--- src/rtl/mips_multicycle_control.sv ---
// Multicycle MIPS control unit. A Moore FSM walks each instruction through
// fetch, decode and execute steps. It drives the datapath mux selects, the
// write enables and the memory handshake, and counts retired instructions.
module mips_multicycle_control (
  input  logic        clk,
  input  logic        reset_n,
  input  logic [5:0]  opcode,
  input  logic        zero,
  input  logic        mem_ready,
  output logic        pc_en,
  output logic        iord,
  output logic        mem_read,
  output logic        mem_write,
  output logic        ir_write,
  output logic        reg_dst,
  output logic        mem_to_reg,
  output logic        reg_write,
  output logic        alu_src_a,
  output logic [1:0]  alu_src_b,
  output logic [1:0]  alu_op,
  output logic [1:0]  pc_source,
  output logic        trap,
  output logic [3:0]  state,
  output logic [31:0] instr_count
);

  typedef enum logic [3:0] {
    ST_INIT      = 4'd0,
    ST_FETCH     = 4'd1,
    ST_DECODE    = 4'd2,
    ST_MEM_ADDR  = 4'd3,
    ST_MEM_READ  = 4'd4,
    ST_MEM_WB    = 4'd5,
    ST_MEM_WRITE = 4'd6,
    ST_R_EXEC    = 4'd7,
    ST_R_WB      = 4'd8,
    ST_BRANCH    = 4'd9,
    ST_JUMP      = 4'd10,
    ST_ADDI_EXEC = 4'd11,
    ST_ADDI_WB   = 4'd12,
    ST_TRAP      = 4'd13
  } state_e;

  localparam logic [5:0] OP_RTYPE = 6'b000000;
  localparam logic [5:0] OP_LW    = 6'b100011;
  localparam logic [5:0] OP_SW    = 6'b101011;
  localparam logic [5:0] OP_BEQ   = 6'b000100;
  localparam logic [5:0] OP_J     = 6'b000010;
  localparam logic [5:0] OP_ADDI  = 6'b001000;

  // ALU operand B selects
  localparam logic [1:0] SRC_B_REG   = 2'b00;
  localparam logic [1:0] SRC_B_FOUR  = 2'b01;
  localparam logic [1:0] SRC_B_IMM   = 2'b10;
  localparam logic [1:0] SRC_B_IMMSH = 2'b11;

  // ALU operation selects
  localparam logic [1:0] ALU_ADD   = 2'b00;
  localparam logic [1:0] ALU_SUB   = 2'b01;
  localparam logic [1:0] ALU_FUNCT = 2'b10;

  // PC source selects
  localparam logic [1:0] PC_ALU    = 2'b00;
  localparam logic [1:0] PC_ALUOUT = 2'b01;
  localparam logic [1:0] PC_JUMP   = 2'b10;

  state_e      state_q, state_d;
  // armed_q holds INIT for one full cycle after reset release, so the first
  // FETCH starts on the second rising edge.
  logic        armed_q, armed_d;
  logic [31:0] count_q, count_d;
  logic        retire;

  // State, arming flag and retired-instruction counter registers
  // NOTE: non-blocking assignments make every flop sample pre-edge values, so
  // the order of statements in sequential blocks never matters.
  always_ff @(posedge clk or negedge reset_n) begin
    if (!reset_n) begin
      state_q <= ST_INIT;
      armed_q <= 1'b0;
      count_q <= '0;
    end else begin
      state_q <= state_d;
      armed_q <= armed_d;
      count_q <= count_d;
    end
  end

  // Next-state logic and Moore outputs, plus the FETCH/BRANCH input-gated enables
  // NOTE: every output gets a default before the case, so no path leaves a
  // signal unassigned and no latch is inferred.
  always_comb begin
    state_d    = state_q;
    armed_d    = 1'b1;
    retire     = 1'b0;
    pc_en      = 1'b0;
    iord       = 1'b0;
    mem_read   = 1'b0;
    mem_write  = 1'b0;
    ir_write   = 1'b0;
    reg_dst    = 1'b0;
    mem_to_reg = 1'b0;
    reg_write  = 1'b0;
    alu_src_a  = 1'b0;
    alu_src_b  = SRC_B_REG;
    alu_op     = ALU_ADD;
    pc_source  = PC_ALU;
    trap       = 1'b0;

    case (state_q)
      ST_INIT: begin
        if (armed_q) state_d = ST_FETCH;
      end

      ST_FETCH: begin
        // PC+4 goes straight back to the PC while the instruction is latched.
        mem_read  = 1'b1;
        alu_src_b = SRC_B_FOUR;
        ir_write  = mem_ready;
        pc_en     = mem_ready;
        if (mem_ready) state_d = ST_DECODE;
      end

      ST_DECODE: begin
        // Speculatively compute the branch target into ALUOut.
        alu_src_b = SRC_B_IMMSH;
        case (opcode)
          OP_LW, OP_SW: state_d = ST_MEM_ADDR;
          OP_RTYPE:     state_d = ST_R_EXEC;
          OP_BEQ:       state_d = ST_BRANCH;
          OP_J:         state_d = ST_JUMP;
          OP_ADDI:      state_d = ST_ADDI_EXEC;
          default:      state_d = ST_TRAP;
        endcase
      end

      ST_MEM_ADDR: begin
        alu_src_a = 1'b1;
        alu_src_b = SRC_B_IMM;
        case (opcode)
          OP_LW:   state_d = ST_MEM_READ;
          OP_SW:   state_d = ST_MEM_WRITE;
          default: state_d = ST_TRAP;
        endcase
      end

      ST_MEM_READ: begin
        mem_read = 1'b1;
        iord     = 1'b1;
        if (mem_ready) state_d = ST_MEM_WB;
      end

      ST_MEM_WB: begin
        reg_write  = 1'b1;
        mem_to_reg = 1'b1;
        retire     = 1'b1;
        state_d    = ST_FETCH;
      end

      ST_MEM_WRITE: begin
        mem_write = 1'b1;
        iord      = 1'b1;
        if (mem_ready) begin
          retire  = 1'b1;
          state_d = ST_FETCH;
        end
      end

      ST_R_EXEC: begin
        alu_src_a = 1'b1;
        alu_op    = ALU_FUNCT;
        state_d   = ST_R_WB;
      end

      ST_R_WB: begin
        reg_write = 1'b1;
        reg_dst   = 1'b1;
        retire    = 1'b1;
        state_d   = ST_FETCH;
      end

      ST_BRANCH: begin
        // A not-taken branch still retires.
        alu_src_a = 1'b1;
        alu_op    = ALU_SUB;
        pc_source = PC_ALUOUT;
        pc_en     = zero;
        retire    = 1'b1;
        state_d   = ST_FETCH;
      end

      ST_JUMP: begin
        pc_source = PC_JUMP;
        pc_en     = 1'b1;
        retire    = 1'b1;
        state_d   = ST_FETCH;
      end

      ST_ADDI_EXEC: begin
        alu_src_a = 1'b1;
        alu_src_b = SRC_B_IMM;
        state_d   = ST_ADDI_WB;
      end

      ST_ADDI_WB: begin
        reg_write = 1'b1;
        retire    = 1'b1;
        state_d   = ST_FETCH;
      end

      ST_TRAP: begin
        // Sticky until reset.
        trap = 1'b1;
      end

      default: begin
        // Unused encodings 14 and 15 recover into TRAP.
        state_d = ST_TRAP;
      end
    endcase
  end

  // Retired-instruction counter, wrapping naturally at 2^32
  always_comb begin
    count_d = count_q;
    if (retire) count_d = count_q + 32'd1;
  end

  assign state       = state_q;
  assign instr_count = count_q;

endmodule
--- config.mk ---
export PLATFORM = ihp-sg13g2
export DESIGN_NAME = mips_multicycle_control
export DESIGN_NICKNAME = d
export VERILOG_FILES = /design/src/rtl/mips_multicycle_control.sv
export SDC_FILE = /design/constraint.sdc
export NUM_CORES = 1
export LEC_CHECK = 0
export BUFFER_PORTS_ARGS = -buffer_cell sg13g2_buf_1
export CORE_MARGIN = 22
export CORE_UTILIZATION = 53
export CTS_CLUSTER_DIAMETER = 200
export DETAILED_ROUTE_END_ITERATION = 8
export PLACE_DENSITY = 0.79
export SLEW_MARGIN = 40
export SYNTH_ARGS = -nofsm -noshare
export SYNTH_HDL_FRONTEND = slang
export SYNTH_SLANG_ARGS = --single-unit
--- constraint.sdc ---
create_clock -name clk -period 1.6 [get_ports clk]
set_input_delay 0.16 -clock clk [delete_from_list [all_inputs] [get_ports clk]]
set_output_delay 0.16 -clock clk [all_outputs]
set_load 0.02 [all_outputs]
==> run metrics, run 1 <==
status completed; CP top delay family buffers and inverters; Least-Margin Pin Slew 0.310 ns; post-synthesis register bit count 37; top post-synthesis cells by area dfrbpq_1 49%, xnor2_1 11%, nor2_1 4.1%; Critical Path Fanout Max 6; Final Hold Vio Count 0; drt pass-1 iters 4; Pleak 0.164 uW; DR WL/cell 22.8 um; antenna violations before repair 0; max capacitance violation total 0; Post-Synthesis Cell Area 0.00371 mm^2; # setup viols final 0; first-pass GRT wire length 10,600 um; RSZ-0062 raised after global routing no; post-synthesis instance total about 220; Core Region between 0.006 and 0.007 mm^2; Setup TNS 0 ns; Placed Cells incl. Taps 285; post-CTS sizing 0; pin count of the biggest net entering global routing 9; Non-Filler Instances approximately 300; worst reg2reg path depth 5; final core utilization between 60% and 70%; GRT Total Usage under 10%; postcts setup bufs 0; Die H 128 um; initial core utilization 56.0%; # hold bufs at CTS 0; Layout area overhead 15.8%; post-route cell area 0.00430 mm^2; dpl hpwl 5590 um; Max-slew headroom 87.6%; RePlAce Congestion ~0.53; # H-tree levels 3; synthesized area per cell 17.1 um^2; IO Count 62; period utilization 90.7%; Metal3 Wirelength 2890 um; initial DRC count 71; worst hold path type input pin to async pin; num rows 21; reg-to-reg endpoint instr_count[30]$_DFFE_PN0P_; Post-synth top cells 37 x dfrbpq_1, 29 x xnor2_1, 21 x nor2_1; wire length on Metal4 around 58 um; Routed WL 6770 um; vias per cell 5.72; CTS tree done; crit path from state[0]$_DFFE_PN0P_; Setup Crit Path Kind register to output port; crit path time final 1.45 ns; RR Startpoint instr_count[12]$_DFFE_PN0P_; slowest CP cell dfrbpq_1; DRC viols 0; Worst EP required 1.44 ns; dpl cell area 0.00415 mm^2; Fmax 689 MHz; ant diodes 0; Unique masters post-synth 33; Sink Count 37; slowest stage delay, CP around 0.23 ns; CP bufs+invs 3; CP Cell Sequence buf_1, buf_1, nor2b_1, and3_1, a21oi_1, nand2b_1, buf_1; Num CTS Buffers 9; Main synth FF type dfrbpq_1; Mapped Nets between 200 and 250; crit path DAT between 1 and 1.5 ns; Congestion Overflow GR 0; Startpoint Class register; top cell type's share of synthesized area 48.9%; Buffers on Ports 61; nets 306; vias in the first global route 1,687; most frequent cell after synthesis dfrbpq_1; die width 128 um; R2R Setup Slk 0.23 ns; post-synthesis sequential area ratio 48.9%; Routed Metal2 length 3820 um; most frequent CP cell buf_1; post-layout power 2760 uW; pins over their fanout limit 0; Worst-path clk slew 0.04 ns; pwr dens 643 mW/mm^2; clock root cell buf_4; Clk Latency, worst-skew pair 0.22 ns; Setup Skew 0.00601 ns; share of cells above drive strength 1 5.05%; Stages on worst setup path 7; critical path endpoint category output port; tap cells 0; post-synth top area cell dfrbpq_1; ANT nets after route 0; Longest Clk Path Bufs 2; Synth warnings 1; Max VDD drop 9.77 mV; full die area 0.0163 mm^2; via count 1,699; crit path to pc_en; Slew Limit Fails 0
[sequential cells by signal, indices dropped and copies added (netlist names)]
| name | cells |
|---|---|
| instr_count | 32 |
| armed_q | 1 |
| state | 4 |
[placed cells by master, fill, tap and decap left out, drive strengths merged]
cell type / n
buf: 86
dfrbpq: 37
xnor2: 29
nor2: 22
nand2: 14
nand3: 13
a21oi: 12
inv: 10
nand4: 10
o21ai: 9
nor3: 8
and3: 7
nand2b: 7
and2: 5
xor2: 5
a21o: 4
nor4: 4
or2: 4
nand3b: 3
and4: 2
a221oi: 2
nor2b: 1
mux2: 1
a22oi: 1
tiehi: 1
[power breakdown]
group | switching (uW) | total (uW) | internal [uW]
combinational | 533 | 836 | 303
clock | 199 | 410 | 211
sequential | 100 | 1510 | 1410
total | 832 | 2760 | 1930
[how the worst min path moves through the flow]
stage	from	end	slack (ns)	depth (start not counted)
after floorplan	reset_n	armed_q$_DFF_PN0_	0.26	0
after global placement	instr_count[31]$_DFFE_PN0P_	instr_count[31]$_DFFE_PN0P_	0.27	1
after detailed placement	instr_count[31]$_DFFE_PN0P_	instr_count[31]$_DFFE_PN0P_	0.27	1
after CTS	reset_n	instr_count[6]$_DFFE_PN0P_	0.24	1
after global routing	reset_n	instr_count[6]$_DFFE_PN0P_	0.23	1
final	reset_n	instr_count[6]$_DFFE_PN0P_	0.24	1
[cell families after synthesis]
| group | synth area share [%] |
|---|---|
| flip-flops | 48.9 |
| buffers and inverters | 4.30 |
| AND/OR/NAND/NOR | 25.1 |
| AO/OA/AOI/OAI | 7.73 |
| XOR/XNOR | 13.3 |
| multiplexers | 0.489 |
| other | 0.196 |
[worst reg2reg max path: stages, from the launching register on]
cell and delay [ns]:
dfrbpq_1 0.24, nand4_1 0.22, nor3_2 0.21, and4_1 0.30, nand4_1 0.17, xnor2_1 0.11
[cell type report]
class,count,area [um^2]
Inverter,7,38.1
Clock inverter,3,16.3
Tie cell,1,7.26
Clock buffer,9,131
Sequential cell,37,1810
Fill cell,340,2330
Multi-Input combinational cell,163,1730
Timing Repair Buffer,77,561
[per-stage QoR]
step	hold slack (ns)	worst slack [ns]
final	0.239	0.148
after global placement	0.269	0.300
after detailed placement	0.272	0.251
after global routing	0.234	0.0340
after CTS	0.236	0.145
after floorplan	0.257	0.372
[routing by layer]
metal   up-vias  global-route usage [%]  share of wire [%]
Metal5        -                       0                  0
Metal4        0                       0               0.86
Metal3       14                    9.08                 43
Metal2      749                    15.5                 56
Metal1      936                       -                  -
Note: power is estimated with default switching activity, not from simulation.
==> run 2: changes to the inputs <==
Settings changed: CORE_UTILIZATION 53 to 57, PLACE_DENSITY 0.79 to 0.85.
Clock period 1.6 ns to 1.8 ns, I/O delays scaled along.
==> run 2 against run 1 <==
First-iteration DRC count grew 46%. Cell count shrank 1.0%. Via count shrank 1.6%. Total power shrank 11%. Combinational power shrank 12%. Critical path type unchanged. Largest cell class unchanged.
==> run metrics, run 2 (synthesis gave the netlist of run 1 again) <==
status completed; Critical Path Fanout Max 8; Max-slew headroom ~85%; # setup viols final 0; Least-Margin Pin Slew 0.365 ns; Final Hold Vio Count 0; Sw Share 30.3%; Congestion Overflow GR 0; crit path from state[0]$_DFFE_PN0P_; CP top delay family buffers and inverters; Flop pwr share 54.8%; Num CTS Buffers 9; critical path endpoint category output port; initial core utilization 58.3%; first-pass GRT wire length 10,900 um; most common cell after layout, fill and taps aside buf_1; Largest register FFs 32; die width ~120 um; slowest stage delay, CP 0.24 ns; pin count of the biggest net entering global routing 9; worst hold path type input pin to async pin; Placed Cells incl. Taps 282; pwr dens 573 mW/mm^2; ANT nets after route 0; max capacitance violation total 0; DRC viols 0; antenna violations before repair 0; Setup Skew about 0.0055 ns; Pint 1710 uW; vias in the first global route 1,742; RePlAce Congestion around 0.52; CP bufs+invs 3; period utilization 87.3%; Longest Clk Path Bufs 2; CTS tree done; num rows 21; via count 1,672; Gate power share ~30%; IO Count 62; Sw Pwr 743 uW; slowest CP cell dfrbpq_1; clock root cell buf_4; Setup TNS 0 ns; R2R Setup Slk between 0.3 and 0.4 ns; Core Region 0.00636 mm^2; ant diodes 0; Pleak 0.150 uW; Non-Filler Instances slightly below 300; worst hold slack approximately 0.21 ns; Fmax between 600 and 700 MHz; crit path time final about 1.6 ns; Die H 125 um; vias per cell 5.69; Max VDD drop 6.36 mV; Clk Latency, worst-skew pair 0.22 ns; drt pass-1 iters 4; # fillers 317; Routed Metal2 length between 3000 and 4000 um; Stages on worst setup path 7; Startpoint Class register; RSZ-0062 raised after global routing no; # hold bufs at CTS 0; Setup Crit Path Kind register to output port; nets 303; reg-to-reg endpoint instr_count[27]$_DFFE_PN0P_; Metal3 Wirelength between 2000 and 3000 um; initial DRC count 104; Slew Limit Fails 0; most frequent CP cell buf_1; tap cells 0; dpl hpwl 5430 um; CP Cell Sequence buf_1, buf_1, nor2b_1, and3_1, a21oi_1, nand2b_1, buf_1; post-layout power 2450 uW; DR WL/cell between 20 and 25 um; Worst-path clk slew 0.04 ns; worst reg2reg path depth 6; GRT Total Usage 6.22%; wire length on Metal4 65 um; pins over their fanout limit 0; share of cells above drive strength 1 under 10%; Routed WL 6740 um; Worst EP required 1.62 ns; Buffers on Ports 61; full die area ~0.016 mm^2; Sink Count 37; crit path DAT roughly 1.4 ns; Clock Power Share 15.1%; Layout area overhead 15.2%; RR Startpoint state[2]$_DFFE_PN0P_; commonest cells after routing, fill and taps aside 74 x buf_1, 37 x dfrbpq_1, 29 x xnor2_1, 21 x nor2_1, 14 x nand2_1; DR top layer Metal4; # H-tree levels 3; postcts setup bufs 0; post-CTS sizing 0
[run 2: cell types whose count changed in the layout (fill, tap and decap cells not counted)]
cell,previous run,this run
buf_1,76,74
buf_2,1,0
[run 2: per-layer routing]
metal	up-vias	GRT usage, %
Metal5	-	0
Metal4	0	0
Metal2	726	16.7
Metal1	926	-
Metal3	20	9.17
[run 2: worst max path at each step]
stage               slack [ns]                           to
floorplan                 0.57  instr_count[29]$_DFFE_PN0P_
global placement          0.47  instr_count[29]$_DFFE_PN0P_
detailed placement        0.40  instr_count[27]$_DFFE_PN0P_
CTS                       0.22                        pc_en
global route              0.08                        pc_en
finish                    0.23                        pc_en
[run 2: final cells by class]
class | count | area [um^2] | share of cell area [%]
clock buffers | 9 | 131 | 3.06
clock inverters | 3 | 16.3 | 0.382
inverters | 7 | 38.1 | 0.892
multi-input cells | 163 | 1730 | 40.5
flip-flops and latches | 37 | 1810 | 42.4
tie cells | 1 | 7.26 | 0.170
repair buffers | 74 | 537 | 12.6
[run 2: through the flow]
stage          utilization [%]  setup WS, ns  instance area, um^2
2_1_floorplan                -         0.572                 3710
3_3_place_gp              64.8         0.468                 4130
3_5_place_dp              64.8         0.404                 4130
4_1_cts                   67.2         0.217                 4270
5_1_grt                   67.2        0.0765                 4270
6_report                  67.2         0.228                 4270
[run 2: power groups by stage]
stage / registers, uW / logic [uW] / clock network [uW]
2_1_floorplan: 1390 / 492 / 0
3_3_place_gp: 1350 / 739 / 0
3_5_place_dp: 1360 / 742 / 0
4_1_cts: 1340 / 747 / 378
5_1_grt: 1360 / 819 / 412
6_report: 1340 / 738 / 369
